### src/rtl/console_arbiter_if.sv
// console_arbiter_if: groups the requester handshakes, divisor-change handshake,
// the simpleuart register-write bus and the arbiter status outputs.
// Ports: slave = arbiter side (takes offers, drives uart writes);
//        master = requester/uart side (makes offers, sees uart writes).
interface console_arbiter_if;
  // requester 0 (CPU) byte offer
  logic        req0_valid;
  logic [7:0]  req0_data;
  logic        req0_ready;
  // requester 1 (trace) byte offer
  logic        req1_valid;
  logic [7:0]  req1_data;
  logic        req1_ready;
  // runtime divisor change
  logic        cfg_div_we;
  logic [31:0] cfg_div_di;
  logic        cfg_div_ready;
  // simpleuart register writes
  logic [3:0]  uart_div_we;
  logic [31:0] uart_div_di;
  logic        uart_dat_we;
  logic [31:0] uart_dat_di;
  logic        uart_dat_wait;
  // status
  logic        busy;
  logic        last_grant;

  modport slave (
    input  req0_valid, req0_data,
    output req0_ready,
    input  req1_valid, req1_data,
    output req1_ready,
    input  cfg_div_we, cfg_div_di,
    output cfg_div_ready,
    output uart_div_we, uart_div_di,
    output uart_dat_we, uart_dat_di,
    input  uart_dat_wait,
    output busy, last_grant
  );

  modport master (
    output req0_valid, req0_data,
    input  req0_ready,
    output req1_valid, req1_data,
    input  req1_ready,
    output cfg_div_we, cfg_div_di,
    input  cfg_div_ready,
    input  uart_div_we, uart_div_di,
    input  uart_dat_we, uart_dat_di,
    output uart_dat_wait,
    input  busy, last_grant
  );
endinterface

### src/rtl/console_arbiter.sv
// console_arbiter: shares one simpleuart between a CPU and a trace byte source,
// and sequences divisor writes (one after reset, then on runtime request).
// Latency: offer accepted in IDLE -> uart write starts next cycle; a byte every 2 cycles at best.
// Backpressure: readies only in IDLE; uart_dat_wait stretches WRITE indefinitely, nothing is queued.
// Ports:
//   clk, resetn  - clock (rising edge) and synchronous active-low reset
//   bus (slave)  - req0/req1 byte offers, cfg divisor offer, simpleuart div/dat
//                  write ports with dat_wait stall, busy and last_grant status
module console_arbiter #(
  parameter logic [31:0] DIV_RESET = 32'd53333
) (
  input logic              clk,
  input logic              resetn,
  console_arbiter_if.slave bus
);

  typedef enum logic [1:0] {
    INIT  = 2'd0,
    IDLE  = 2'd1,
    DIV   = 2'd2,
    WRITE = 2'd3
  } state_t;

  state_t      state;
  state_t      state_nxt;
  logic        last_grant_q;
  logic [31:0] div_q;
  logic [31:0] dat_q;

  logic        grant_cfg;
  logic        grant0;
  logic        grant1;
  logic [3:0]  div_we;
  logic [31:0] div_di;
  logic        dat_we;

  // State register plus the values captured on a handshake.
  always_ff @(posedge clk) begin
    if (!resetn) begin
      state        <= INIT;
      last_grant_q <= 1'b1;   // so requester 0 wins the first contested round
      div_q        <= 32'd0;
      dat_q        <= 32'd0;
    end else begin
      state <= state_nxt;
      if (grant_cfg) begin
        div_q <= bus.cfg_div_di;
      end
      if (grant0) begin
        dat_q        <= {24'd0, bus.req0_data};
        last_grant_q <= 1'b0;
      end else if (grant1) begin
        dat_q        <= {24'd0, bus.req1_data};
        last_grant_q <= 1'b1;
      end
    end
  end

  // Next state, grants and uart write strobes.
  always_comb begin
    state_nxt = state;
    grant_cfg = 1'b0;
    grant0    = 1'b0;
    grant1    = 1'b0;
    div_we    = 4'b0000;
    div_di    = 32'd0;
    dat_we    = 1'b0;

    case (state)
      INIT: begin
        // Held quiet while resetn is still low, so a long reset yields a
        // single divisor pulse in the first cycle after release.
        if (resetn) begin
          div_we = 4'b1111;
          div_di = DIV_RESET;
        end
        state_nxt = IDLE;
      end

      IDLE: begin
        // Divisor change outranks both byte sources; between the bytes the
        // source that was not served last wins a tie.
        if (bus.cfg_div_we) begin
          grant_cfg = 1'b1;
          state_nxt = DIV;
        end else if (bus.req0_valid && (!bus.req1_valid || last_grant_q)) begin
          grant0    = 1'b1;
          state_nxt = WRITE;
        end else if (bus.req1_valid) begin
          grant1    = 1'b1;
          state_nxt = WRITE;
        end
      end

      DIV: begin
        div_we    = 4'b1111;
        div_di    = div_q;
        state_nxt = IDLE;
      end

      WRITE: begin
        dat_we = 1'b1;
        if (!bus.uart_dat_wait) begin
          state_nxt = IDLE;
        end
      end

      default: begin
        state_nxt = INIT;
      end
    endcase
  end

  assign bus.cfg_div_ready = grant_cfg;
  assign bus.req0_ready    = grant0;
  assign bus.req1_ready    = grant1;
  assign bus.uart_div_we   = div_we;
  assign bus.uart_div_di   = div_di;
  assign bus.uart_dat_we   = dat_we;
  assign bus.uart_dat_di   = dat_q;
  assign bus.busy          = (state != IDLE);
  assign bus.last_grant    = last_grant_q;

endmodule

### src/flat_wrapper.sv
// flat-port wrapper written by rule: the top's interface ports become plain ports
module console_arbiter_flat 
#(
  parameter logic [31:0] DIV_RESET = 32'd53333
)
  (clk, resetn, bus_req0_valid, bus_req0_data, bus_req0_ready, bus_req1_valid, bus_req1_data, bus_req1_ready, bus_cfg_div_we, bus_cfg_div_di, bus_cfg_div_ready, bus_uart_div_we, bus_uart_div_di, bus_uart_dat_we, bus_uart_dat_di, bus_uart_dat_wait, bus_busy, bus_last_grant);
  console_arbiter_if bus_i ();
  input logic clk;
  input logic resetn;
  input wire logic [$bits(bus_i.req0_valid)-1:0] bus_req0_valid;
  input wire logic [$bits(bus_i.req0_data)-1:0] bus_req0_data;
  output wire logic [$bits(bus_i.req0_ready)-1:0] bus_req0_ready;
  input wire logic [$bits(bus_i.req1_valid)-1:0] bus_req1_valid;
  input wire logic [$bits(bus_i.req1_data)-1:0] bus_req1_data;
  output wire logic [$bits(bus_i.req1_ready)-1:0] bus_req1_ready;
  input wire logic [$bits(bus_i.cfg_div_we)-1:0] bus_cfg_div_we;
  input wire logic [$bits(bus_i.cfg_div_di)-1:0] bus_cfg_div_di;
  output wire logic [$bits(bus_i.cfg_div_ready)-1:0] bus_cfg_div_ready;
  output wire logic [$bits(bus_i.uart_div_we)-1:0] bus_uart_div_we;
  output wire logic [$bits(bus_i.uart_div_di)-1:0] bus_uart_div_di;
  output wire logic [$bits(bus_i.uart_dat_we)-1:0] bus_uart_dat_we;
  output wire logic [$bits(bus_i.uart_dat_di)-1:0] bus_uart_dat_di;
  input wire logic [$bits(bus_i.uart_dat_wait)-1:0] bus_uart_dat_wait;
  output wire logic [$bits(bus_i.busy)-1:0] bus_busy;
  output wire logic [$bits(bus_i.last_grant)-1:0] bus_last_grant;
  assign bus_i.req0_valid = bus_req0_valid;
  assign bus_i.req0_data = bus_req0_data;
  assign bus_req0_ready = bus_i.req0_ready;
  assign bus_i.req1_valid = bus_req1_valid;
  assign bus_i.req1_data = bus_req1_data;
  assign bus_req1_ready = bus_i.req1_ready;
  assign bus_i.cfg_div_we = bus_cfg_div_we;
  assign bus_i.cfg_div_di = bus_cfg_div_di;
  assign bus_cfg_div_ready = bus_i.cfg_div_ready;
  assign bus_uart_div_we = bus_i.uart_div_we;
  assign bus_uart_div_di = bus_i.uart_div_di;
  assign bus_uart_dat_we = bus_i.uart_dat_we;
  assign bus_uart_dat_di = bus_i.uart_dat_di;
  assign bus_i.uart_dat_wait = bus_uart_dat_wait;
  assign bus_busy = bus_i.busy;
  assign bus_last_grant = bus_i.last_grant;
  console_arbiter #(.DIV_RESET(DIV_RESET)) u_core (.clk(clk), .resetn(resetn), .bus(bus_i));
endmodule
### config.mk
export PLATFORM = asap7
export DESIGN_NAME = console_arbiter_flat
export DESIGN_NICKNAME = d
export VERILOG_FILES = /design/src/rtl/console_arbiter_if.sv /design/src/rtl/console_arbiter.sv /design/src/flat_wrapper.sv
export SDC_FILE = /design/constraint.sdc
export NUM_CORES = 1
export LEC_CHECK = 0
export BUFFER_PORTS_ARGS = -buffer_cell BUFx2_ASAP7_75t_R
export CORE_ASPECT_RATIO = 0.9
export CORE_MARGIN = 1.5
export CORE_UTILIZATION = 43
export CORNER = TC
export CTS_BUF_LIST = BUFx8_ASAP7_75t_R
export DETAILED_ROUTE_END_ITERATION = 7
export PLACE_DENSITY = 0.81
export SYNTH_ARGS = -nofsm -noshare
export SYNTH_HDL_FRONTEND = slang
export SYNTH_SLANG_ARGS = --single-unit
### constraint.sdc
# times in ps, capacitances in fF
create_clock -name clk -period 200 [get_ports clk]
set_input_delay 30 -clock clk [delete_from_list [all_inputs] [get_ports clk]]
set_output_delay 30 -clock clk [all_outputs]
set_load 2 [all_outputs]
# After elaboration in Yosys (flattened, before gate mapping)
# Index checks and enable logic that the tools add are counted.
dict set report totals {
  ff_bits 43
  in_bits 54
  output_inout_bits 74
  word_cells 40
}
dict set report op_classes {
  n_eq_ne 6
  n_mux 23
  n_reduce_logical 7
}
# op n
set op_table {}
lappend op_table {{32-bit case mux with 2 select lines} 1}
lappend op_table {{16-bit 2-to-1 mux} 1}
lappend op_table {{8-bit 2-to-1 mux} 2}
lappend op_table {{1-bit 2-to-1 mux} 12}
lappend op_table {{2-bit 2-to-1 mux} 4}
lappend op_table {{4-bit case mux with 2 select lines} 1}
lappend op_table {{2-bit case mux with 3 select lines} 1}
lappend op_table {{2-bit == test (second input constant)} 2}
lappend op_table {{4-bit 2-to-1 mux} 1}
lappend op_table {{4-bit by 3-bit inequality test with 1-bit output (second input constant)} 1}
lappend op_table {{2-bit by 1-bit == test with 1-bit output (second input constant)} 1}
lappend op_table {{2-bit logical NOT} 1}
lappend op_table {{2-bit by 1-bit inequality test with 1-bit output (second input constant)} 1}
lappend op_table {{2-bit inequality test (second input constant)} 1}
lappend op_table {{2-bit AND reduction} 1}
lappend op_table {{2-bit nonzero test} 1}
lappend op_table {{2-bit OR reduction} 1}
lappend op_table {{1-bit logical AND} 1}
lappend op_table {{1-bit logical NOT} 1}
lappend op_table {{1-bit logical OR} 1}

# Longest topological paths before layout
# Gate-level depths: netlist (run 1).
dict set report logic_depth {
  ltp_word 8
  ltp_mapped 6
  mapped_depth_nobuf 4
}

# Worst setup path after synthesis (run 1)
# No wires, ideal clock.
dict set report synth_path {
  path_type {register to register}
  start {reg u_core.state[1]}
  end {reg u_core.div_q[27]}
  setup_ps 20.1
  arrival_ps 198.6
  path_slack_ps -18.7
  path_stages_with_launch 7
  path_buffers 2
  synth_period_minus_slack_ps 218.7
  path_cell_list {DFFHQNx1 > BUFx6f > INVx3 > OR3x2 > BUFx2 > NAND2x1 > OA211x2}
}
dict set report synth_between {
  elab_chain_len 2
}
# item line
set synth_rtl {}
lappend synth_rtl {{start, declared} console_arbiter.sv:24} ;# state_t state;
lappend synth_rtl {{start signal, assigned} console_arbiter.sv:45} ;# state <= state_nxt;
lappend synth_rtl {{2-bit by 1-bit == test with 1-bit output} console_arbiter.sv:69} ;# case (state)
lappend synth_rtl {{1-bit 2-to-1 mux} console_arbiter.sv:69}
lappend synth_rtl {{end signal, assigned} console_arbiter.sv:47} ;# div_q <= bus.cfg_div_di;
lappend synth_rtl {{end, declared} console_arbiter.sv:27} ;# logic [31:0] div_q;
# No other way between the ends.
# A chain may end at the register's enable or synchronous reset.

# Final worst setup path (run 1)
dict set report layout_path {
  start {reg u_core.state[1]}
  end {out bus_uart_div_di[12]}
}
dict set report layout_between {
  elab_chain_len 2
}
# item line
set layout_rtl {}
lappend layout_rtl {{2-bit == test or 2-bit logical NOT (tied branches)} console_arbiter.sv:69}
lappend layout_rtl {{32-bit case mux with 2 select lines (*)} console_arbiter.sv:69}
lappend layout_rtl {{end, declared} flat_wrapper.sv:20} ;# output wire logic [$bits(bus_i.uart_div_di)-1:0] bus_uart_div_di;
# Every way passes the cells marked *; elsewhere a longest branch is shown, timed or not.

==> flow_summary.json, run 1 <==
{
  "die_area_um2": 131.1,
  "violations": "negative setup slack",
  "std_cell_rows": 29,
  "p_seq_share_pct": 44.5,
  "gp_congestion": 0.5418,
  "cp-start-kind": "register",
  "p_clk_share_pct": 32.0,
  "pre_cts_slack_ps": -30.22,
  "fin_ws_ps": -64.09,
  "rrSetupSlack_ps": -43,
  "htreeDepth": 2,
  "syn_inst": 250,
  "synth.distinct_cells": 21,
  "fmax_mhz": 3787,
  "slowest_delay_ps": 71,
  "grt_use_total_pct": 7.554,
  "avgRoutedWirePerCell_um": 1.912,
  "p_per_area_nw_per_um2": 14260,
  "cpMostUsedCell": "BUFx6f",
  "cp_slowest_cell": "DFFHQNx1",
  "die_y_um": 11.02,
  "hpwl_um": 628.7,
  "postSynth.asyncResetShare_pct": 0,
  "root_buffer": "BUFx8",
  "p_int_uw": 483.3,
  "ir_drop_mv": 4.587,
  "worstMarginPinSlew_ps": 59.64,
  "grt_setup_unrepaired": "yes",
  "p_leak_nw": 48.51,
  "synth_area_leaders": "DFFHQNx1, OA211x2, NAND2x1",
  "combPwrFrac_pct": 23.5,
  "ant_nets": 0,
  "finalSetupViolCount": 82,
  "fin_crit_sh_pct": 132.0,
  "vias": 2592,
  "drtIter0Drc": 73,
  "syn_avg_cell_area_um2": 0.1228,
  "crit_family": "flip-flops",
  "grt_pass1_wl_mm": 1.272,
  "path_clk_slew_ps": 18,
  "holdWs_ps": 11.93,
  "num-nets-final": 427,
  "cp-end-kind": "primary output",
  "ys_seq_area_share_pct": 40.86,
  "yosysTopAreaCellShare_pct": 40.86,
  "die_w_um": 11.91,
  "cts-buffers-inserted": 5,
  "fin_total_pwr_uw": 653.8,
  "yosysTopAreaCell": "DFFHQNx1",
  "hold_viol": 0,
  "crit_fanout": 7,
  "path_cells": "INVx5 > BUFx6f > BUFx6f > AND2x4 > AO21x1 > BUFx3",
  "switching_share_pct": 26.08,
  "routed_wl_um": 826,
  "cts_tree": "built",
  "ff2ff_path_depth": 7,
  "netlist_area_um2": 30.69,
  "hold_path.class": "in2reg",
  "clk_latency_ps": 48,
  "viasPerCell": 6.000,
  "finalMaxSlewViolations": 0,
  "finalClockSkew_ps": 2.339,
  "arrival_ps": 234,
  "yosys-top-cells-count": "DFFHQNx1, OA211x2, BUFx2",
  "crit_type": "reg2out",
  "ys.flop_type": "DFFHQNx1",
  "drc": 0,
  "grt_max_degree": 24,
  "p_sw_uw": 170.5,
  "cap_violations": 0,
  "drive_gt1_share_pct": 58.56,
  "diodes": 0,
  "first_pass_iters": 2,
  "core_area_um2": 69.34,
  "status": "finished, violations left",
  "synth_seq_cells": 43,
  "yosysMostFrequentCell": "DFFHQNx1",
  "fin_util_pct": 66.11,
  "period_needed_ps": 264.1,
  "path_depth": 6,
  "crit_buf_inv": 4,
  "cts_buffer_depth": 2,
  "grt_pass1_vias": 2593,
  "initial_core_util_pct": 44.26,
  "yosys_warnings": 1,
  "ios": 128,
  "area_growth_pct": 49.36,
  "grt_overflow": 0,
  "slew_headroom_pct": 81.36,
  "hold_path_depth": 2,
  "crit_required_ps": 170,
  "io_buffers": 103,
  "cts.sinks": 43,
  "timing.setup.tns_ps": -3808
}
-- cell families after synthesis --
kind of cell,share of synthesized area [%]
flops,40.86
buf+inv,13.92
simple gates,24.32
compound gates,20.76
other cells,0.1425
-- metal layers --
layer | track usage [%] | part of all wire (%) | vias up | routed length (um)
M7 | 0 | 0 | - | 0
M6 | 0 | 0 | 0 | 0
M5 | 4.472 | 9.4 | 0 | 78
M4 | 3.857 | 11 | 84 | 89
M3 | 14.21 | 46 | 198 | 382
M2 | 14.65 | 33 | 1281 | 275
M1 | - | - | 1029 | -
-- power groups by stage --
stage / Sequential (mW) / Clock [mW] / Combinational, mW
2_1_floorplan: 0.296 / 0 / 0.0937
3_3_place_gp: 0.297 / 0 / 0.124
3_5_place_dp: 0.298 / 0 / 0.125
4_1_cts: 0.290 / 0.211 / 0.145
5_1_grt: 0.291 / 0.218 / 0.161
6_report: 0.291 / 0.209 / 0.154
-- metrics by stage --
step	area [um^2]	instances
final	45.84	432
after CTS	44.08	428
after global routing	45.84	432
after global placement	39.79	413
after floorplan	32.12	273
after detailed placement	39.79	413
-- final cells by class --
type	instances	area (um^2)
sequential	43	12.54
multi-input combinational	143	14.92
inverter	21	1.050
tap	58	1.691
tie	24	1.050
fill	386	23.50
clock buffer	7	1.225
timing repair buffer	135	13.28
clock inverter	1	0.08748
-- cells in the final DEF, fill, tap and decap left out, types with 4 or more instances in the layout --
cell type,count
BUFx2,66
DFFHQNx1,43
OA211x2,40
BUFx3,33
BUFx6f,28
NAND2x1,24
TIELOx1,24
INVx1,18
NOR2x1,18
AO21x1,16
NOR2x2,9
OR3x1,8
OR2x2,8
BUFx8,7
NAND2x2,5
BUFx12f,4
-- timing repair --
item | CTS | global route
pin swaps | 4 | 4
endpoints found under the setup margin | 81 | 82
gates cloned | 3 | 1
hold buffers | 0 | 0
gates resized for setup | 73 | 32
setup buffers | 4 | 7
-- registers in the layout (all words and copies together) (netlist names) --
| register | count |
|---|---|
| u_core.state | 2 |
| u_core.bus.uart_dat_di | 8 |
| u_core.div_q | 32 |
| u_core.bus.last_grant | 1 |
-- worst paths after layout --
check,start,endpoint
worst max register to register,u_core.state[1]$_SDFFE_PN0P_,u_core.div_q[5]$_SDFFE_PN0P_
worst min-delay path,bus_cfg_div_di[22],u_core.div_q[22]$_SDFFE_PN0P_
worst min register to register,u_core.bus.uart_dat_di[0]$_SDFFE_PN0P_,u_core.bus.uart_dat_di[0]$_SDFFE_PN0P_
worst max-delay path,u_core.state[1]$_SDFFE_PN0P_,bus_uart_div_di[12]
Power figures use the tool's default switching activity.
==> run 2: changes to the inputs <==
--- a/config.mk
+++ b/config.mk
@@ -8,11 +8,12 @@
 export BUFFER_PORTS_ARGS = -buffer_cell BUFx2_ASAP7_75t_R
 export CORE_ASPECT_RATIO = 0.9
 export CORE_MARGIN = 1.5
-export CORE_UTILIZATION = 43
+export CORE_UTILIZATION = 48
 export CORNER = TC
 export CTS_BUF_LIST = BUFx8_ASAP7_75t_R
 export DETAILED_ROUTE_END_ITERATION = 7
-export PLACE_DENSITY = 0.81
+export PLACE_DENSITY = 0.86
+export SKIP_LAST_GASP = 1
 export SYNTH_ARGS = -nofsm -noshare
 export SYNTH_HDL_FRONTEND = slang
 export SYNTH_SLANG_ARGS = --single-unit
==> constraint.sdc (replaced) <==
# times in ps, capacitances in fF
create_clock -name clk -period 290 [get_ports clk]
set_input_delay 43.5 -clock clk [delete_from_list [all_inputs] [get_ports clk]]
set_output_delay 43.5 -clock clk [all_outputs]
set_load 2 [all_outputs]
==> run 2 against run 1 <==
Net effect:
- the flow now finishes without violations
- combinational power decreased by 49%
- largest power group unchanged
- largest cell class unchanged
- non-clock buffer count decreased by 27
- sequential power decreased by 31%
- sequential share of layout area increased by 4.4 points
- cell count decreased by 7.2%
- total power decreased by 36%
- clock skew decreased by 0.41 ps
- global-route usage decreased by 0.59 points
==> flow_summary.json, run 2 (synthesis gave the netlist of run 1 again) <==
{
  "grt_pass1_wl_mm": 1.119,
  "crit_required_ps": 247,
  "std_cell_rows": 27,
  "p_per_area_nw_per_um2": 10650,
  "htreeDepth": 2,
  "ir_drop_mv": 3.205,
  "cts.sinks": 43,
  "finalMaxSlewViolations": 0,
  "p_leak_nw": 35.25,
  "num-nets-final": 400,
  "diodes": 0,
  "fin_total_pwr_uw": 420.3,
  "cp-end-kind": "primary output",
  "hpwl_um": 573,
  "clk_latency_ps": 47,
  "drive_gt1_share_pct": 51.01,
  "die_y_um": 10.59,
  "fin_cells": 401,
  "arrival_ps": 238,
  "grt_pass1_vias": 2345,
  "drtIter0Drc": 69,
  "viasPerCell": 6.082,
  "min_delay_worst_endpoint": "u_core.bus.last_grant$_SDFFE_PN1P_",
  "route.m3.wl_um": 302,
  "path_cells": "NAND2x1 > BUFx6f > NOR2x1 > BUFx2",
  "cp-start-kind": "register",
  "ant_nets": 0,
  "drc": 0,
  "initial_core_util_pct": 50.30,
  "combPwrFrac_pct": 18.7,
  "fmax_mhz": 3553,
  "finalClockSkew_ps": 1.928,
  "cts_buffer_depth": 2,
  "die_w_um": 11.43,
  "cap_violations": 0,
  "crit_buf_inv": 2,
  "p_int_uw": 314.0,
  "hold_viol": 0,
  "hold_path.class": "in2reg",
  "rrSetupSlack_ps": 38,
  "finalSetupViolCount": 0,
  "first_pass_iters": 2,
  "period_needed_ps": 281.4,
  "crit_fanout": 25,
  "grt_setup_unrepaired": "no",
  "hold_start": "resetn",
  "slew_headroom_pct": 71.37,
  "worstReg2RegStart": "u_core.state[0]$_SDFFE_PN0P_",
  "dp_cells": 393,
  "wl_m2_um": 262,
  "avgRoutedWirePerCell_um": 1.781,
  "cts_tree": "built",
  "fin_crit_sh_pct": 97.04,
  "area_growth_pct": 28.65,
  "final_cell_area_um2": 39.48,
  "ios": 128,
  "grt_util_m3_pct": 12.75,
  "cp_slowest_cell": "DFFHQNx2",
  "r2r-end": "u_core.div_q[7]$_SDFFE_PN0P_",
  "vias": 2439,
  "timing.setup.tns_ps": 0,
  "p_clk_share_pct": 33.7,
  "final_common_cell": "BUFx2",
  "crit_family": "flip-flops",
  "p_sw_uw": 106.3,
  "top_register": "u_core.div_q",
  "p_seq_share_pct": 47.5,
  "layout_common_cells": "BUFx2, DFFHQNx1, OA211x2, NAND2x1, NOR2x1",
  "grt_overflow": 0,
  "path_clk_slew_ps": 16,
  "die_area_um2": 121.0,
  "crit_type": "reg2out",
  "dpl_cell_area_um2": 37.98,
  "m4_length_um": 68,
  "status": "finished clean",
  "ff2ff_path_depth": 4,
  "largest_register_ffs": 32,
  "grt_util_m2_pct": 14.07,
  "grt_max_degree": 33,
  "io_buffers": 103,
  "slowest_delay_ps": 78,
  "cts_setup_buffers": 0,
  "grt_use_total_pct": 6.962,
  "routed_wl_um": 714,
  "grt_util_m4_pct": 3.029,
  "root_buffer": "BUFx8",
  "busiest_layer": "M2",
  "switching_share_pct": 25.30,
  "gp_congestion": 0.5360,
  "core_area_um2": 61.02,
  "hold_path_depth": 2,
  "worstMarginPinSlew_ps": 91.62,
  "cts-buffers-inserted": 5
}
[run 2: cell count changes in the layout (fill, tap and decap cells not counted), sizes merged]
cell	delta
BUF	-27
[run 2: worst max path at each step]
stage                                  from                            end  cells past startpoint
6_report       u_core.state[0]$_SDFFE_PN0P_             bus_uart_div_di[5]                      4
4_1_cts        u_core.state[0]$_SDFFE_PN0P_            bus_uart_div_di[17]                      4
3_5_place_dp   u_core.state[0]$_SDFFE_PN0P_   u_core.div_q[7]$_SDFFE_PN0P_                      4
5_1_grt        u_core.state[0]$_SDFFE_PN0P_             bus_uart_div_di[5]                      4
3_3_place_gp   u_core.state[0]$_SDFFE_PN0P_  u_core.div_q[21]$_SDFFE_PN0P_                      4
2_1_floorplan  u_core.state[1]$_SDFFE_PN0P_            bus_uart_div_di[10]                      5
[run 2: power by group through the flow]
stage	sequential (mW)	combinational, mW	clock [mW]
after global routing	0.200	0.0831	0.147
after floorplan	0.204	0.0626	0
after detailed placement	0.205	0.0782	0
after global placement	0.205	0.0775	0
final	0.200	0.0788	0.142
after CTS	0.200	0.0788	0.143
[run 2: final cells by class]
| type | count | area (um^2) |
|---|---|---|
| clock inverter | 1 | 0.08748 |
| tap | 54 | 1.575 |
| clock buffer | 7 | 1.225 |
| fill | 336 | 21.53 |
| timing repair buffer | 108 | 8.004 |
| sequential | 43 | 12.55 |
| inverter | 21 | 0.9769 |
| tie | 24 | 1.050 |
| multi-input combinational | 143 | 14.01 |
[run 2: worst reg2reg max path: cells and delay by family, from the launching register on]
family / cells / stage delay, ps
flip-flops: 1 / 78
buffers and inverters: 1 / 53
AO/OA/AOI/OAI: 1 / 29
AND/OR/NAND/NOR: 2 / 81
[run 2: routing by layer]
metal / share of wire (%) / vias up
M1: - / 975
M2: 37 / 1188
M3: 42 / 193
M4: 9.5 / 83
M5: 11 / 0
M6: 0 / 0
M7: 0 / -
[run 2: stage by stage]
stage	utilization [%]	setup slack [ps]	hold slack, ps
3_3_place_gp	62.25	36.47	65.10
2_1_floorplan	-	57.97	62.90
4_1_cts	64.71	11.72	24.00
3_5_place_dp	62.25	31.56	65.25
6_report	64.71	8.579	24.36
5_1_grt	64.71	3.877	24.80
[run 2: repair_timing]
item                       4_1_cts  5_1_grt
hold buffers                     0        0
resized for setup                2        0
setup endpoints to repair        1        0
==> run 3: changes to the inputs <==
--- a/config.mk
+++ b/config.mk
@@ -6,7 +6,6 @@
 export NUM_CORES = 1
 export LEC_CHECK = 0
 export BUFFER_PORTS_ARGS = -buffer_cell BUFx2_ASAP7_75t_R
-export CORE_ASPECT_RATIO = 0.9
 export CORE_MARGIN = 1.5
 export CORE_UTILIZATION = 48
 export CORNER = TC
==> run 3 against run 2 <==
Net effect:
- utilization is 0.86 points lower
- clock power decreased by 15%
- sequential share of layout area down 0.20 points
- total power is 4.5% lower
- clock skew down 0.44 ps
- routed wire length increased by 2.4%
==> flow_summary.json, run 3 (synthesis gave the netlist of run 1 again) <==
{
  "status": "finished clean",
  "die_w_um": 11.00,
  "io_buffers": 103,
  "slowest_delay_ps": 61,
  "cp_slowest_cell": "DFFHQNx1",
  "cts.sinks": 43,
  "diodes": 0,
  "grt_setup_unrepaired": "no",
  "viasPerCell": 6.005,
  "timing.setup.tns_ps": 0,
  "final_cell_area_um2": 39.69,
  "htreeDepth": 2,
  "worstMarginPinSlew_ps": 76.27,
  "gp_congestion": 0.5263,
  "p_leak_nw": 35.50,
  "ir_drop_mv": 2.830,
  "cap_violations": 0,
  "std_cell_rows": 29,
  "finalClockSkew_ps": 1.489,
  "crit_required_ps": 247,
  "crit_type": "reg2out",
  "root_buffer": "BUFx8",
  "hold_path.class": "in2reg",
  "avgRoutedWirePerCell_um": 1.796,
  "path_clk_slew_ps": 17,
  "arrival_ps": 236,
  "grt_pass1_vias": 2380,
  "die_y_um": 11.00,
  "initial_core_util_pct": 49.38,
  "layout_common_cells": "BUFx2, DFFHQNx1, OA211x2, NAND2x1, NOR2x1",
  "dpl_cell_area_um2": 38.39,
  "cts_buffer_depth": 2,
  "fmax_mhz": 3575,
  "crit_fanout": 25,
  "clk_latency_ps": 47,
  "fin_util_pct": 63.85,
  "drive_gt1_share_pct": 51.00,
  "area_growth_pct": 29.31,
  "finalSetupViolCount": 0,
  "vias": 2444,
  "final_common_cell": "BUFx2",
  "core_area_um2": 62.15,
  "holdWs_ps": 26.05,
  "cts_tree": "built",
  "ios": 128,
  "drc": 0,
  "fin_crit_sh_pct": 96.46,
  "routed_wl_um": 731,
  "cts-buffers-inserted": 5,
  "cp-start-kind": "register",
  "first_pass_iters": 2,
  "ant_nets": 0,
  "grt_use_total_pct": 7.283,
  "grt_overflow": 0,
  "top_register": "u_core.div_q",
  "grt_pass1_wl_mm": 1.155,
  "grt_max_degree": 26,
  "p_per_area_nw_per_um2": 10110,
  "largest_register_ffs": 32,
  "finalMaxSlewViolations": 0,
  "hold_viol": 0,
  "fin_cells": 407,
  "cp-end-kind": "primary output",
  "drtIter0Drc": 83,
  "slew_headroom_pct": 76.17,
  "die_area_um2": 120.9,
  "period_needed_ps": 279.7,
  "path_cells": "INVx3 > NAND2x1 > BUFx6f > NOR2x1 > BUFx2",
  "dp_cells": 399,
  "num-nets-final": 403,
  "hpwl_um": 579.7
}
-- run 3: cell types whose count changed in the layout (fill, tap and decap cells not counted) --
cell | before | now
DFFHQNx2 | 1 | 0
BUFx3 | 4 | 5
INVx3 | 1 | 2
DFFHQNx1 | 42 | 43
BUFx8 | 7 | 5
BUFx6f | 1 | 3
-- run 3: per-layer routing --
layer / track usage (%) / routed length, um / share of wire (%)
M7: 0 / 0 / 0
M6: 0 / 0 / 0
M5: 4.447 / 70 / 9.6
M4: 3.384 / 69 / 9.4
M3: 13.12 / 310 / 42
M2: 15.00 / 280 / 38
-- run 3: final timing paths --
kind | slack (ps) | depth (start not counted) | to | start
setup / recovery | 10 | 5 | bus_uart_div_di[30] | u_core.state[1]$_SDFFE_PN0P_
hold reg to reg | 66 | 2 | u_core.bus.uart_dat_di[2]$_SDFFE_PN0P_ | u_core.bus.uart_dat_di[2]$_SDFFE_PN0P_
setup reg to reg | 47 | 6 | u_core.div_q[22]$_SDFFE_PN0P_ | u_core.state[1]$_SDFFE_PN0P_
hold / removal | 26 | 2 | u_core.div_q[28]$_SDFFE_PN0P_ | bus_cfg_div_di[28]
-- run 3: repair_timing --
action | in CTS | in global routing
setup buffers | 1 | 0
endpoints found under the setup margin | 2 | 0
resized for setup | 1 | 0
hold buffers | 0 | 0
-- run 3: metrics by stage --
step | setup slack, ps | power [mW]
final | 10.28 | 0.4013
after CTS | 14.08 | 0.4032
after floorplan | 57.97 | 0.2666
after global routing | 5.315 | 0.4123
after detailed placement | 46.61 | 0.2851
after global placement | 48.15 | 0.2842
-- run 3: cell type report --
class	count	area (um^2)
clock buffer	5	0.8748
tie	24	1.050
tap	58	1.691
clock inverter	2	0.1604
sequential	43	12.54
inverter	21	0.9769
timing repair buffer	111	8.384
multi-input combinational	143	14.01
fill	350	22.47
-- run 3: critical path, delay by kind of cell (launching register included) --
kind | cells | cell delay (ps)
AND/OR/NAND/NOR | 2 | 36
flip-flops | 1 | 61
buffers and inverters | 3 | 72
-- run 3: power by group --
part / internal [mW] / leakage (nW) / switching (mW)
logic: 0.0405 / 24.5 / 0.0405
clock network: 0.0619 / 1.37 / 0.0592
registers: 0.191 / 9.61 / 0.00780
total: 0.294 / 35.5 / 0.108
